--- src/rtl/txq_arbiter.sv ---
// rtl/txq_arbiter.sv - packet-granular round-robin merge of framed 9-bit source streams into one TX queue
//
// Ports:
//   sys_clk, sys_rst        single clock, synchronous active-high reset
//   src_dout, src_empty     per-source FWFT head word (source i at [9i+8:9i]) and empty flag
//   src_rd_en               per-source pop strobe, combinational
//   dst_din, dst_wr_en      registered TX queue write word and strobe
//   dst_full                TX queue almost-full, asserted with at least one word of margin
//   grant                   one-hot current owner, zero while idle
//   frame_cnt               frames completed including truncated ones, wraps
//   trunc_cnt               frames truncated, saturates

module txq_arbiter #(
    parameter int NPORT     = 4,
    parameter int MAX_LEN   = 2047,
    parameter int LEN_WIDTH = 12
) (
    input  logic               sys_clk,
    input  logic               sys_rst,
    input  logic [NPORT*9-1:0] src_dout,
    input  logic [NPORT-1:0]   src_empty,
    output logic [NPORT-1:0]   src_rd_en,
    output logic [8:0]         dst_din,
    input  logic               dst_full,
    output logic               dst_wr_en,
    output logic [NPORT-1:0]   grant,
    output logic [31:0]        frame_cnt,
    output logic [15:0]        trunc_cnt
);

    localparam int IDX_W = (NPORT > 1) ? $clog2(NPORT) : 1;
    localparam logic [LEN_WIDTH-1:0] LEN_LAST = LEN_WIDTH'(MAX_LEN - 1);

    typedef enum logic [1:0] {
        IDLE  = 2'd0,
        XFER  = 2'd1,
        TRUNC = 2'd2,
        DRAIN = 2'd3
    } state_t;

    state_t state;
    state_t state_next;

    logic [IDX_W-1:0]     owner;
    logic [IDX_W-1:0]     last_grant;
    logic [LEN_WIDTH-1:0] len;

    logic [8:0]       head [NPORT];
    logic [NPORT-1:0] is_gap;
    logic [NPORT-1:0] eligible;

    // Per-source classification of the FWFT head word.
    always_comb begin
        for (int i = 0; i < NPORT; i++) begin
            head[i]     = src_dout[9*i +: 9];
            is_gap[i]   = !src_empty[i] && !head[i][8];
            eligible[i] = !src_empty[i] &&  head[i][8];
        end
    end

    // Round-robin pick: first eligible source after last_grant, wrapping modulo NPORT.
    logic             pick_valid;
    logic [IDX_W-1:0] pick_idx;
    logic [IDX_W:0]   rr_sum;

    always_comb begin
        pick_valid = 1'b0;
        pick_idx   = '0;
        rr_sum     = '0;
        for (int k = 1; k <= NPORT; k++) begin
            rr_sum = {1'b0, last_grant} + (IDX_W+1)'(k);
            if (rr_sum >= (IDX_W+1)'(NPORT)) begin
                rr_sum = rr_sum - (IDX_W+1)'(NPORT);
            end
            if (!pick_valid && eligible[rr_sum[IDX_W-1:0]]) begin
                pick_valid = 1'b1;
                pick_idx   = rr_sum[IDX_W-1:0];
            end
        end
    end

    // Next-state and datapath control.
    logic [8:0] own_word;
    logic       own_empty;
    logic       wr_next;
    logic [8:0] din_next;
    logic       grant_load;
    logic       grant_clear;
    logic       frame_inc;
    logic       trunc_inc;
    logic       len_inc;

    always_comb begin
        own_word    = head[owner];
        own_empty   = src_empty[owner];
        state_next  = state;
        src_rd_en   = '0;
        wr_next     = 1'b0;
        din_next    = dst_din;
        grant_load  = 1'b0;
        grant_clear = 1'b0;
        frame_inc   = 1'b0;
        trunc_inc   = 1'b0;
        len_inc     = 1'b0;

        case (state)
            IDLE: begin
                // Stray gap words are dropped from every source in parallel.
                src_rd_en = is_gap;
                if (pick_valid) begin
                    grant_load = 1'b1;
                    state_next = XFER;
                end
            end

            XFER: begin
                if (!own_empty && !dst_full) begin
                    src_rd_en[owner] = 1'b1;
                    wr_next          = 1'b1;
                    din_next         = own_word;
                    if (own_word[8]) begin
                        len_inc = 1'b1;
                        if (len == LEN_LAST) begin
                            state_next = TRUNC;
                        end
                    end else begin
                        // Delimiter is forwarded and closes the frame.
                        frame_inc   = 1'b1;
                        grant_clear = 1'b1;
                        state_next  = IDLE;
                    end
                end
            end

            TRUNC: begin
                if (!dst_full) begin
                    wr_next    = 1'b1;
                    din_next   = 9'h000;
                    frame_inc  = 1'b1;
                    trunc_inc  = 1'b1;
                    state_next = DRAIN;
                end
            end

            DRAIN: begin
                // Discard the oversize tail; the TX queue is not involved.
                if (!own_empty) begin
                    src_rd_en[owner] = 1'b1;
                    if (!own_word[8]) begin
                        grant_clear = 1'b1;
                        state_next  = IDLE;
                    end
                end
            end

            default: begin
                state_next = IDLE;
            end
        endcase

        // No source word may be consumed while the arbiter is being reset.
        if (sys_rst) begin
            src_rd_en = '0;
        end
    end

    always_ff @(posedge sys_clk) begin
        if (sys_rst) begin
            state <= IDLE;
        end else begin
            state <= state_next;
        end
    end

    always_ff @(posedge sys_clk) begin
        if (sys_rst) begin
            dst_wr_en  <= 1'b0;
            dst_din    <= 9'h000;
            grant      <= '0;
            owner      <= '0;
            last_grant <= IDX_W'(NPORT - 1);
            len        <= '0;
            frame_cnt  <= 32'd0;
            trunc_cnt  <= 16'd0;
        end else begin
            dst_wr_en <= wr_next;
            dst_din   <= din_next;
            if (grant_load) begin
                grant      <= NPORT'(1) << pick_idx;
                owner      <= pick_idx;
                last_grant <= pick_idx;
                len        <= '0;
            end else if (grant_clear) begin
                grant <= '0;
            end
            if (len_inc) begin
                len <= len + 1'b1;
            end
            if (frame_inc) begin
                frame_cnt <= frame_cnt + 32'd1;
            end
            if (trunc_inc && (trunc_cnt != 16'hFFFF)) begin
                trunc_cnt <= trunc_cnt + 16'd1;
            end
        end
    end

endmodule

--- config.mk ---
export PLATFORM = ihp-sg13g2
export DESIGN_NAME = txq_arbiter
export DESIGN_NICKNAME = d
export VERILOG_FILES = /design/src/rtl/txq_arbiter.sv
export SDC_FILE = /design/constraint.sdc
export NUM_CORES = 1
export LEC_CHECK = 0
export ABC_AREA = 0
export BUFFER_PORTS_ARGS = -buffer_cell sg13g2_buf_2
export CAP_MARGIN = 20
export CORE_ASPECT_RATIO = 0.6
export CORE_MARGIN = 20
export CORE_UTILIZATION = 40
export DETAILED_ROUTE_END_ITERATION = 8
export GPL_TIMING_DRIVEN = 0
export PLACE_DENSITY_LB_ADDON = 0.15
export SYNTH_ARGS = -nofsm -noshare
export SYNTH_HDL_FRONTEND = slang
export SYNTH_SLANG_ARGS = --single-unit
--- constraint.sdc ---
create_clock -name sys_clk -period 1.55 [get_ports sys_clk]
set_input_delay 0.155 -clock sys_clk [delete_from_list [all_inputs] [get_ports sys_clk]]
set_output_delay 0.155 -clock sys_clk [all_outputs]
set_load 0.03 [all_outputs]
# ---- After elaboration in Yosys (flattened, before gate mapping)
# Cells that the tools add are included.
# W data, S select, Z words.
dict set report word_totals {
  register_bits 80
  latchBits 0
  ramBits 0
  mem_bits_ro 0
  inputBits 43
  out_inout_bits 66
  elab_cells 137
  mem_count 0
}
dict set report op_classes {
  addsub 11
  multipliers 0
  div_mod_pow 0
  n_lt_le_gt_ge 11
  eq_ne 11
  n_shift 1
  mux 60
  n_bitwise 1
  reduce_logical 33
}
# op n
set op_table {}
lappend op_table {{$mux W9} 4}
lappend op_table {{$add A32 B1 Y32 const B} 1}
lappend op_table {{$mux W2} 15}
lappend op_table {{$mux W12} 2}
lappend op_table {{$mux W1} 21}
lappend op_table {{$mux W4} 5}
lappend op_table {{$bmux W9 S2} 1}
lappend op_table {{$pmux W9 S2} 1}
lappend op_table {{$add A16 B1 Y16 const B} 1}
lappend op_table {{$ne A16 B16 Y1 const B} 1}
lappend op_table {{$ge A3 B3 Y1 const B} 5}
lappend op_table {{$lt A2 B3 Y1 const B} 5}
lappend op_table {{$logic_and A1 B1 Y1} 14}
lappend op_table {{$logic_not A1 Y1} 13}
lappend op_table {{$add A12 B1 Y12 const B} 1}
lappend op_table {{$eq A12 B11 Y1 const B} 1}
lappend op_table {{$pmux W4 S3} 1}
lappend op_table {{$bmux W1 S2} 5}
lappend op_table {{$ne A2 B2 Y1 const B} 5}
lappend op_table {{$pmux W2 S4} 1}
lappend op_table {{$sub A2 B1 Y2 const B} 4}
lappend op_table {{$add A2 B2 Y3 const B} 2}
lappend op_table {{$pmux W1 S2} 3}
lappend op_table {{$reduce_and A6 Y1} 1}
lappend op_table {{other kinds (12)} 15}

# ---- Longest topological paths before layout
# Gate-level depths: netlist of run 1.
dict set report logic_depth {
  ltp_word 19
  depth_mapped 9
  ltp_nobuf 5
}

# ---- Worst setup path after synthesis of run 1
# Ideal clock, no wire load.
dict set report synth_path {
  path_kind {register to register}
  from {register frame_cnt[1]}
  to {register frame_cnt[27]}
  setup_time_ps 126
  arrival_ps 1246
  required_time_ps 1424
  path_slack_ps 178
  stages_incl_launch_ff 10
  path_buffers 4
  period_less_slack_ps 1372
  path_cell_list {dfrbpq_1 > buf_8 > and4_1 > buf_2 > and4_1 > buf_8 > buf_8 > nand4_1 > nand3b_1 > a21oi_1}
}
dict set report synth_between {
  elab_chain_cells 1
}
# element line_no
set synth_lines {}
lappend synth_lines {{start: declaration} 27} ;# output logic [31:0] frame_cnt,
lappend synth_lines {{start signal: assignment} 200} ;# frame_cnt <= frame_cnt + 32'd1;
lappend synth_lines {{$add A32 B1 Y32} 200}
# Every way passes these cells.
# A chain may end at the register's enable or synchronous reset.

# ---- Final worst setup path of run 1
dict set report layout_path {
  from {register owner[1]}
  to {register frame_cnt[30]}
}
dict set report layout_between {
  elab_chain_cells 7
  word_cells_on_any_way 11
  classes_between {mux: 8; bitwise: 1; reduce/logical: 2}
}
# element line_no
set layout_lines {}
lappend layout_lines {{start: declaration} 44} ;# logic [IDX_W-1:0] owner;
lappend layout_lines {{start signal: assignment} 190} ;# owner <= pick_idx;
lappend layout_lines {{$not A2 Y3 (implied by the code)} 94} ;# own_word = head[owner];
lappend layout_lines {{$bmux W9 S2} 94}
lappend layout_lines {{$mux W9 (implied by the code) (2 in series)} 94}
lappend layout_lines {{$mux W1} 121} ;# if (own_word[8]) begin
lappend layout_lines {{$mux W1 *} 117} ;# if (!own_empty && !dst_full) begin
lappend layout_lines {{$pmux W1 S2 *} 106} ;# case (state)
# Every way passes the cells marked *; elsewhere a longest branch is shown, timed or not. The select of a mux whose other input is x is not followed.

==> run summary, run 1 <==
* **worst-path fanout max** 8
* **count of state elements after synthesis** 80
* **total power per unit cell area** 478.6 nW/µm²
* **final hold violation count** 0
* **post-layout net count** 830
* **TritonCTS clock tree** done
* **clk buf depth** 2
* **effective utilization at floorplan** 41.88%
* **number of synthesis warnings** 1
* **fraction of final layout cells sized beyond drive strength 1** 23.31%
* **post-synth cell types** 36
* **number of nets with antenna violations after detailed routing** 0
* **Comb power frac** 8.2%
* **critical path capture point type** register
* **clock slew seen by the registers of the worst setup and hold paths** 0.03 ns
* **endpoint arrival time on the critical path** 1.67 ns
* **cell internal power dissipation** 4582 µW
* **share of the clock period used by the worst path after layout** 97.02%
* **number of ports placed on the die boundary** 109
* **data required time at the worst endpoint** 1.72 ns
* **synthesis-to-layout area growth** 32.19%
* **total clock buffers created by CTS** 17
* **chip width** 230.7 µm
* **maximum number of pins on one net before global-route repair** 17
* **number of inserted diodes** 0
* **wire length on Metal4** 425 µm
* **violations in the final reports** fanout limit
* **startpoint types** register
* **via count of the first global-routing pass** 4798
* **TNS Setup** 0 ns
* **remaining global-route overflow** 0
* **result of the run** finished, violations left
* **Vias** 4683
* **Worst setup startpoint** owner[1]$_SDFFE_PP0P_
* **global placer's final weighted congestion** 0.5970
* **number of max-fanout violations in the final report** 1
* **Synth Area per Inst** 16.10 µm²
* **Min-Delay Path Class** in -> reg
* **count of endpoints failing setup in the final report** 0
* **H-tree depth** 4
* **r2r endpoint** frame_cnt[30]$_SDFFE_PP0P_
* **Metal3 routed WL** 10.61 mm
* **cell area after synthesis** 8725 µm²
* **Least-Margin Pin Slew** 0.3895 ns
* **Reg-to-Reg Start** owner[1]$_SDFFE_PP0P_
* **floorplan row count** 29
* **floorplan die height** 154.4 µm
* **detailed-route wire length** 20.69 mm
* **timing-limited maximum frequency** 665.0 MHz
* **antenna violations before repair** 0
* **capture point of the worst path** frame_cnt[30]$_SDFFE_PP0P_
* **clock network latency to the later pin of the worst-skew pair** 0.29 ns
* **Gate Count Post-Synth** 542
* **detailed-routing iteration count for the pre-antenna-repair pass** 5
* **first-pass GRT wire length** 31.98 mm
* **Crit Path Class** reg -> reg
* **Tapcells** 0
* **worst slew margin relative to its limit** 84.46%
* **DRT Metal2 WL** 9.647 mm
* **switching share of power** 16.98%
* **clock network power share** 40.0%
* **static leakage** 0.6576 µW
* **DRC errors left** 0
* **Max-Cap Viols** 0
* **IO buf count** 107
* **DR iter-0 viols** 220
* **switching power summed over all nets** 937.1 µW
* **highest-count cells in the layout ignoring fill and taps** sg13g2_buf_2 (120), sg13g2_tiehi (80), sg13g2_dfrbpq_1 (77)
* **worst hold slack** 0.2025 ns
* **most common cell after layout, fill and taps aside** sg13g2_buf_2
* **post-detailed-route via-to-cell ratio** 5.966
* **worst hold path startpoint** sys_rst
* **Tot GR Track Use** 7.699%
* **clk_skew** 0.005291 ns
* **DP Wirelength** 16.51 mm
* **proportion of power drawn by flip-flops and latches** 51.8%
* **number of clock sinks seen by CTS** 80
* **register area share after synthesis** 44.92%
* **most instantiated flip-flop cell in the synthesis netlist** sg13g2_dfrbpq_1
* **Peak supply drop** 17.30 mV
* **FF-to-FF path depth** 10
* **Routed wire per std cell** 26.36 µm
* **floorplan die area** 35620 µm²
* **Max Slew Vio Count** 0
* **core area** 20840 µm²
* **R2R Setup Slk** 0.05 ns
* **Root Buffer Master** sg13g2_buf_8
* **Final Critical Period** 1.504 ns
[layout make-up]
cell class              instances  area (µm²)
fillers                      1131        9302
plain buffers                  44       524.4
repair buffers                148        1392
flip-flops and latches         80        3925
tie cells                      80       580.6
clock buffers                  17       749.3
multi-input cells             389        4217
inverters                      27       147.0
[power by group through the flow]
stage | logic, µW | registers [µW] | clock network, µW
after floorplan | 263 | 2900 | 0
after global placement | 402 | 2880 | 0
after detailed placement | 423 | 2880 | 0
after CTS | 427 | 2860 | 2250
after global routing | 492 | 2860 | 2320
final | 453 | 2860 | 2210
[logic make-up (layout without fill, tap and decap cells)]
logic type / after synthesis / in the layout / share of synthesized area, %
flip-flops: 80 / 80 / 44.92
AO/OA/AOI/OAI: 129 / 129 / 14.37
other: 1 / 80 / 0.08318
multiplexers: 13 / 13 / 4.991
buffers and inverters: 72 / 236 / 7.257
AND/OR/NAND/NOR: 236 / 236 / 26.56
XOR/XNOR: 11 / 11 / 1.830
[how the worst min path moves through the flow]
| stage | cells after the start | slack (ns) | end |
|---|---|---|---|
| 2_1_floorplan | 1 | 0.27 | len[11]$_SDFFE_PP0P_ |
| 4_1_cts | 4 | 0.18 | grant[0]$_SDFFE_PP0P_ |
| 5_1_grt | 4 | 0.19 | dst_din[2]$_SDFFE_PP0P_ |
| 3_3_place_gp | 1 | 0.29 | len[11]$_SDFFE_PP0P_ |
| 3_5_place_dp | 1 | 0.29 | len[11]$_SDFFE_PP0P_ |
| 6_report | 4 | 0.20 | grant[0]$_SDFFE_PP0P_ |
[routing by layer]
layer	GRT usage [%]	part of all wire, %	vias to the layer above
Metal1	-	-	2430
Metal2	16.71	47	2138
Metal3	14.29	51	113
Metal4	0.01250	2.1	2
Metal5	0	0.019	-
[flip-flops by register name (all words and copies together), names as in the netlist]
signal,flops
len,12
grant,4
last_grant,2
dst_wr_en,1
trunc_cnt,16
dst_din,9
owner,2
state,2
frame_cnt,32
[metrics by stage]
step | cell area [µm²] | worst slack (ns) | total power [µW] | std cells | util (%)
detailed placement | 10450 | -0.2773 | 3305 | 753 | 50.16
finish | 11530 | 0.04626 | 5520 | 785 | 55.36
CTS | 11260 | 0.002972 | 5529 | 771 | 54.03
floorplan | 9299 | 0.1782 | 3161 | 621 | -
global route | 11530 | -0.01238 | 5672 | 785 | 55.36
global placement | 10270 | 0.1187 | 3283 | 728 | 49.29
[synthesized netlist by cell type, types with 5 or more instances]
| cell | instances | area, µm² |
|---|---|---|
| sg13g2_dfrbpq_1 | 80 | 3919 |
| sg13g2_o21ai_1 | 57 | 517.1 |
| sg13g2_a21oi_1 | 51 | 462.7 |
| sg13g2_nand2_1 | 42 | 304.8 |
| sg13g2_nand3_1 | 37 | 335.7 |
| sg13g2_inv_1 | 27 | 147.0 |
| sg13g2_nand4_1 | 26 | 283.0 |
| sg13g2_buf_1 | 25 | 181.4 |
| sg13g2_nor2_1 | 24 | 174.2 |
| sg13g2_or3_1 | 24 | 304.8 |
| sg13g2_nor3_1 | 16 | 145.2 |
| sg13g2_and2_1 | 14 | 127.0 |
| sg13g2_mux4_1 | 10 | 381.0 |
| sg13g2_and4_1 | 9 | 130.6 |
| sg13g2_buf_2 | 9 | 81.65 |
| sg13g2_nand2b_1 | 9 | 81.65 |
| sg13g2_a221oi_1 | 7 | 101.6 |
| sg13g2_and3_1 | 7 | 88.91 |
| sg13g2_buf_8 | 7 | 165.1 |
| sg13g2_nor2b_1 | 7 | 63.50 |
| sg13g2_xor2_1 | 7 | 101.6 |
| sg13g2_a22oi_1 | 6 | 65.09 |
| sg13g2_a21o_1 | 5 | 63.50 |
| sg13g2_nand3b_1 | 5 | 63.50 |
[worst max-delay path: stages, from the launching register on]
cell and delay [ns]:
sg13g2_dfrbpq_2 0.18, sg13g2_buf_8 0.07, sg13g2_mux4_1 0.23, sg13g2_buf_8 0.09, sg13g2_or4_1 0.20, sg13g2_a21o_1 0.13, sg13g2_buf_4 0.09, sg13g2_buf_8 0.08
sg13g2_buf_8 0.08, sg13g2_or3_1 0.14, sg13g2_a21oi_2 0.07
[timing repair]
item / CTS / global route
hold buffers: 0 / 0
pin swaps: 2 / 16
endpoints found under the setup margin: 20 / 39
setup buffers: 2 / 14
gates resized for setup: 13 / 30
Power figures use the tool's default switching activity.
==> run 2, diff against run 1 <==
==> constraint.sdc (replaced) <==
create_clock -name sys_clk -period 1.4 [get_ports sys_clk]
set_input_delay 0.14 -clock sys_clk [delete_from_list [all_inputs] [get_ports sys_clk]]
set_output_delay 0.14 -clock sys_clk [all_outputs]
set_load 0.03 [all_outputs]
==> run 2 against run 1 <==
Net effect:
- hold slack worse by 0.014 ns
- largest power group unchanged
- sequential power rose by 11%
- critical path depth down 2
- critical endpoint unchanged
- combinational power grew 17%
- sequential share of layout area fell by 1.7 points
- the flow finishes with violations (fanout limit, setup timing)
- first-iteration DRC count grew 21%
- count of clock-buffer cells in the layout unchanged
==> run summary, run 2 (same netlist as run 1, synthesis figures left out) <==
* **Peak supply drop** 21.37 mV
* **Reg-to-Reg Start** owner[1]$_SDFFE_PP0P_
* **static leakage** 0.6331 µW
* **switching share of power** 16.93%
* **most common cell after layout, fill and taps aside** sg13g2_buf_2
* **clock network power share** 39.7%
* **worst slew margin relative to its limit** 87.32%
* **detailed-route wire length** 21.63 mm
* **Layout Utilization** 58.37%
* **area used by sequential logic in the layout** 3937 µm²
* **worst hold path startpoint** sys_rst
* **post-detailed-route via-to-cell ratio** 6.006
* **DR iter-0 viols** 266
* **Metal2 GRT Util** 17.54%
* **worst hold slack** 0.1889 ns
* **Final Critical Period** 1.460 ns
* **maximum number of pins on one net before global-route repair** 17
* **result of the run** finished, violations left
* **Root Buffer Master** sg13g2_buf_8
* **Least-Margin Pin Slew** 0.3180 ns
* **via count of the first global-routing pass** 4895
* **critical path capture point type** register
* **cell internal power dissipation** 5095 µW
* **Max Slew Vio Count** 0
* **synthesis-to-layout area growth** 39.38%
* **Post-Place Cells** 753
* **total power per unit cell area** 504.4 nW/µm²
* **Min-Delay Path Class** in -> reg
* **total clock buffers created by CTS** 17
* **R2R Setup Slk** -0.06 ns
* **number of inserted diodes** 0
* **global placer's final weighted congestion** 0.5970
* **antenna violations before repair** 0
* **fraction of final layout cells sized beyond drive strength 1** 25.90%
* **data required time at the worst endpoint** 1.57 ns
* **count of endpoints failing setup in the final report** 12
* **switching power summed over all nets** 1039 µW
* **CP Cell Sequence** mux4_1 > or4_1 > a21o_1 > buf_8 > buf_16 > buf_16 > or3_1 > a21oi_2
* **number of clock sinks seen by CTS** 80
* **floorplan die height** 154.4 µm
* **timing-limited maximum frequency** 684.8 MHz
* **TritonCTS clock tree** done
* **startpoint types** register
* **Tot GR Track Use** 7.958%
* **Worst path top cell family by delay** simple AND/OR/NAND/NOR gates
* **Non-Filler Instances** 807
* **most used routing layer in global routing** Metal2
* **share of the clock period used by the worst path after layout** 104.3%
* **Vias** 4847
* **Max-Cap Viols** 0
* **clk_skew** 0.006013 ns
* **largest registers in the final layout** frame_cnt x32, trunc_cnt x16, len x12
* **IO buf count** 107
* **first-pass GRT wire length** 33.08 mm
* **Comb power frac** 8.6%
* **clk buf depth** 2
* **worst-path fanout max** 8
* **final hold violation count** 0
* **largest reg by FF count** frame_cnt
* **Metal3 layer usage reported by global route** 14.57%
* **core area** 20840 µm²
* **Crit Path Class** reg -> reg
* **effective utilization at floorplan** 41.88%
* **number of max-fanout violations in the final report** 1
* **proportion of power drawn by flip-flops and latches** 51.6%
* **number of ports placed on the die boundary** 109
* **endpoint arrival time on the critical path** 1.63 ns
* **Metal4 Usage GRT** 0.01250%
* **fill cell count** 1086
* **Critical Path Most Common Cell** sg13g2_buf_16
* **post-layout net count** 852
* **number of buffers and inverters on the critical path** 3
* **max FFs per register** 32
* **count of hold-fix buffers inserted at cts** 0
* **DP Wirelength** 16.51 mm
* **worst-case setup margin in the final layout** -0.06029 ns
* **floorplan die area** 35620 µm²
* **clock network latency to the later pin of the worst-skew pair** 0.29 ns
* **floorplan row count** 29
* **remaining global-route overflow** 0
* **H-tree depth** 4
* **DRC errors left** 0
* **detailed-routing iteration count for the pre-antenna-repair pass** 4
* **Routed wire per std cell** 26.80 µm
* **clock slew seen by the registers of the worst setup and hold paths** 0.03 ns
* **violations in the final reports** fanout limit, setup timing
* **Worst setup startpoint** owner[1]$_SDFFE_PP0P_
* **Critical Path Max Stage Delay** 0.32 ns
* **critical-path cell with the highest stage delay** sg13g2_mux4_1
* **Tapcells** 0
* **chip width** 230.7 µm
* **multi-input combinational cell area** 4286 µm²
* **setup repair after global routing missed its margin** yes
* **number of nets with antenna violations after detailed routing** 0
* **highest-count cells in the layout ignoring fill and taps** sg13g2_buf_2 (112), sg13g2_tiehi (80), sg13g2_dfrbpq_1 (70)
## run 2: cell count changes in the layout (fill, tap and decap cells not counted), moves of 3 or more
cell,delta
sg13g2_a21oi_1,-3
sg13g2_a21oi_2,+3
sg13g2_buf_1,+15
sg13g2_buf_16,+8
sg13g2_buf_2,-8
sg13g2_buf_8,+5
sg13g2_dfrbpq_1,-7
sg13g2_dfrbpq_2,+7
## run 2: final timing paths
| path | endpoint | cells after the start |
|---|---|---|
| setup reg to reg | frame_cnt[30]$_SDFFE_PP0P_ | 8 |
| setup / recovery | frame_cnt[30]$_SDFFE_PP0P_ | 8 |
| hold / removal | grant[0]$_SDFFE_PP0P_ | 4 |
| hold reg to reg | grant[0]$_SDFFE_PP0P_ | 2 |
## run 2: layout make-up
class                           count  area share (%)
Inverter                           27           1.208
Clock buffer                       17           6.161
Tie cell                           80           4.774
Multi-Input combinational cell    389           35.24
Buffer                             36           3.894
Timing Repair Buffer              178           16.35
Sequential cell                    80           32.37
## run 2: stage by stage
stage / TNS (ns) / cell area [µm²] / setup slack (ns) / total power [µW]
6_report: -0.1765 / 12160 / -0.06029 / 6134
5_1_grt: -2.351 / 12160 / -0.1151 / 6311
4_1_cts: -1.061 / 11840 / -0.07404 / 6150
3_5_place_dp: -6.219 / 10450 / -0.4273 / 3659
3_3_place_gp: -0.1563 / 10270 / -0.03133 / 3635
2_1_floorplan: 0 / 9299 / 0.02820 / 3500
## run 2: power by group through the flow
stage	clock network (µW)	registers (µW)	logic [µW]
after CTS	2490	3160	501
after global placement	0	3190	445
after global routing	2570	3170	575
final	2440	3170	529
after floorplan	0	3210	291
after detailed placement	0	3190	468
## run 2: layer usage
layer   wire length, µm  share of wire [%]
Metal3            10820                 50
Metal2            10310                 48
Metal5               14              0.065
Metal4              489                2.3
## run 2: what timing repair did
item                       in CTS  in global routing
setup endpoints to repair      42                 69
gates resized for setup        66                 40
pin swaps                      55                 45
gates cloned                    0                  0
setup buffers                  21                 28
## run 2: worst register-to-register path, delay by kind of cell (launching register included)
kind	cells	stage delay, ns
and+or+nand+nor	2	0.36
muxes	1	0.32
buffers and inverters	3	0.23
DFF	1	0.22
AOI/OAI and AO/OA	2	0.21
==> run 3, diff against run 2 <==
==> constraint.sdc (replaced) <==
create_clock -name sys_clk -period 1.8 [get_ports sys_clk]
set_input_delay 0.18 -clock sys_clk [delete_from_list [all_inputs] [get_ports sys_clk]]
set_output_delay 0.18 -clock sys_clk [all_outputs]
set_load 0.03 [all_outputs]
==> run 3 against run 2 <==
Net effect:
- the flow finishes with violations (fanout limit)
- maximum frequency shrank 13%
- combinational power shrank 30%
- clock skew shrank 0.00063 ns
- register-to-register slack gained 0.19 ns
- die area is the same
- sequential cell count is the same
- routed wire length shrank 6.1%
- count of clock-buffer cells in the layout is the same
- core utilization shrank 4.6 points
- critical path depth grew 2
- clock power shrank 22%
- critical endpoint is now frame_cnt[27]$_SDFFE_PP0P_
- largest cell class unchanged
- highest routed layer is now Metal4
==> run summary, run 3 (same netlist as run 1, synthesis figures left out) <==
* **most common cell after layout, fill and taps aside** sg13g2_buf_2
* **remaining global-route overflow** 0
* **Max Slew Vio Count** 0
* **detailed-route wire length** 20.32 mm
* **Root Buffer Master** sg13g2_buf_8
* **synthesis-to-layout area growth** 28.40%
* **fill cell count** 1162
* **Crit Path Class** reg -> reg
* **number of ports placed on the die boundary** 109
* **Tot GR Track Use** 7.682%
* **largest registers in the final layout** frame_cnt x32, trunc_cnt x16, len x12
* **floorplan die area** 35620 µm²
* **count of endpoints failing setup in the final report** 0
* **IO buf count** 107
* **area post-placement** 10450 µm²
* **floorplan die height** 154.4 µm
* **detailed-routing iteration count for the pre-antenna-repair pass** 4
* **setup repair after global routing missed its margin** no
* **post-layout net count** 815
* **highest-count cells in the layout ignoring fill and taps** sg13g2_buf_2 (118), sg13g2_dfrbpq_1 (80), sg13g2_tiehi (80)
* **number of nets with antenna violations after detailed routing** 0
* **antenna violations before repair** 0
* **number of clock sinks seen by CTS** 80
* **chip width** 230.7 µm
* **final hold violation count** 0
* **largest reg by FF count** frame_cnt
* **effective utilization at floorplan** 41.88%
* **total power per unit cell area** 422.2 nW/µm²
* **Peak supply drop** 15.89 mV
* **Tapcells** 0
* **data required time at the worst endpoint** 1.97 ns
* **Routed wire per std cell** 26.39 µm
* **CP Cell Sequence** and4_1 > buf_1 > and4_1 > buf_8 > buf_2 > buf_8 > buf_2 > nand4_1 > nand3b_1 > a21oi_1
* **via count of the first global-routing pass** 4778
* **clock network latency to the later pin of the worst-skew pair** 0.30 ns
* **clk buf depth** 2
* **static leakage** 0.6691 µW
* **TritonCTS clock tree** done
* **worst slew margin relative to its limit** 84.08%
* **first-pass GRT wire length** 31.90 mm
* **# Post-CTS Setup Buffers** 0
* **Layout Utilization** 53.77%
* **floorplan row count** 29
* **Vias** 4598
* **post-route cell area** 11200 µm²
* **DRC errors left** 0
* **startpoint types** register
* **fraction of final layout cells sized beyond drive strength 1** 20.39%
* **violations in the final reports** fanout limit
* **Metal3 routed WL** 10.57 mm
* **critical-path cell with the highest stage delay** sg13g2_dfrbpq_1
* **wire length on Metal4** 338 µm
* **max FFs per register** 32
* **share of the clock period used by the worst path after layout** 93.01%
* **clock slew seen by the registers of the worst setup and hold paths** 0.03 ns
* **DR iter-0 viols** 241
* **Critical Path Max Stage Delay** 0.22 ns
* **global placer's final weighted congestion** 0.5970
* **endpoint arrival time on the critical path** 1.84 ns
* **maximum number of pins on one net before global-route repair** 17
* **number of max-fanout violations in the final report** 1
* **worst-path fanout max** 8
* **core area** 20840 µm²
* **DP Wirelength** 16.51 mm
* **timing-limited maximum frequency** 597.3 MHz
* **Final Critical Period** 1.674 ns
* **Max-Cap Viols** 0
* **H-tree depth** 4
* **total clock buffers created by CTS** 17
* **Min-Delay Path Class** in -> reg
* **DRT Metal2 WL** 9.413 mm
* **critical path capture point type** register
* **post-detailed-route via-to-cell ratio** 5.971
* **result of the run** finished, violations left
* **Least-Margin Pin Slew** 0.3991 ns
* **number of inserted diodes** 0
* **clk_skew** 0.005386 ns
run 3: changes by cell type in the layout (fill, tap and decap cells not counted), moves of 6 or more:
cell,delta
sg13g2_buf_1,-17
sg13g2_buf_8,-14
sg13g2_dfrbpq_1,+10
sg13g2_dfrbpq_2,-10
sg13g2_a21oi_1,+8
sg13g2_a21oi_2,-8
sg13g2_buf_16,-8
sg13g2_buf_2,+6
run 3: critical path, delay by kind of cell (launching register included):
family                 cells  cell delay, ns
flip-flops                 1            0.22
AND/OR/NAND/NOR            4            0.67
buffers and inverters      5            0.55
AO/OA/AOI/OAI              1            0.09
run 3: final timing paths:
check	start	endpoint	slack, ns	cells after the start
hold / removal	sys_rst	grant[0]$_SDFFE_PP0P_	0.22	4
setup / recovery	frame_cnt[8]$_SDFFE_PP0P_	frame_cnt[27]$_SDFFE_PP0P_	0.13	10
setup reg to reg	frame_cnt[8]$_SDFFE_PP0P_	frame_cnt[27]$_SDFFE_PP0P_	0.13	10
hold reg to reg	grant[0]$_SDFFE_PP0P_	grant[0]$_SDFFE_PP0P_	0.30	2
run 3: final cells by class:
cell class              count  area (µm²)  share of cell area [%]
repair buffers            132        1156                   10.32
tie cells                  80       580.6                   5.182
plain buffers              45       486.3                   4.340
inverters                  27       147.0                   1.312
clock buffers              17       749.3                   6.688
flip-flops and latches     80        3919                   34.98
multi-input cells         389        4166                   37.18
run 3: per-stage QoR:
step / hold WS (ns) / setup slack (ns) / TNS [ns] / total power (µW) / instances
after floorplan: 0.2696 / 0.4282 / 0 / 2722 / 621
after global placement: 0.2850 / 0.3687 / 0 / 2827 / 728
after detailed placement: 0.2903 / -0.02732 / -0.02732 / 2846 / 753
after CTS: 0.2057 / 0.02914 / 0 / 4758 / 770
after global routing: 0.2160 / 0.006529 / 0 / 4863 / 770
final: 0.2237 / 0.1259 / 0 / 4730 / 770
run 3: metal layers:
metal | GRT usage [%] | share of wire (%) | vias up
Metal1 | - | - | 2405
Metal2 | 16.64 | 46 | 2098
Metal3 | 14.29 | 52 | 95
Metal4 | 0.01250 | 1.7 | 0
Metal5 | 0 | 0 | -
run 3: where the power goes:
group / total (µW) / internal [µW] / switching [µW]
sequential: 2460 / 2450 / 13.0
combinational: 368 / 156 / 212
clock: 1900 / 1330 / 574
run 3: what timing repair did:
action | 4_1_cts | 5_1_grt
hold buffers | 0 | 0
pin swaps | 0 | 0
endpoints found under the setup margin | 3 | 3
gates resized for setup | 1 | 1
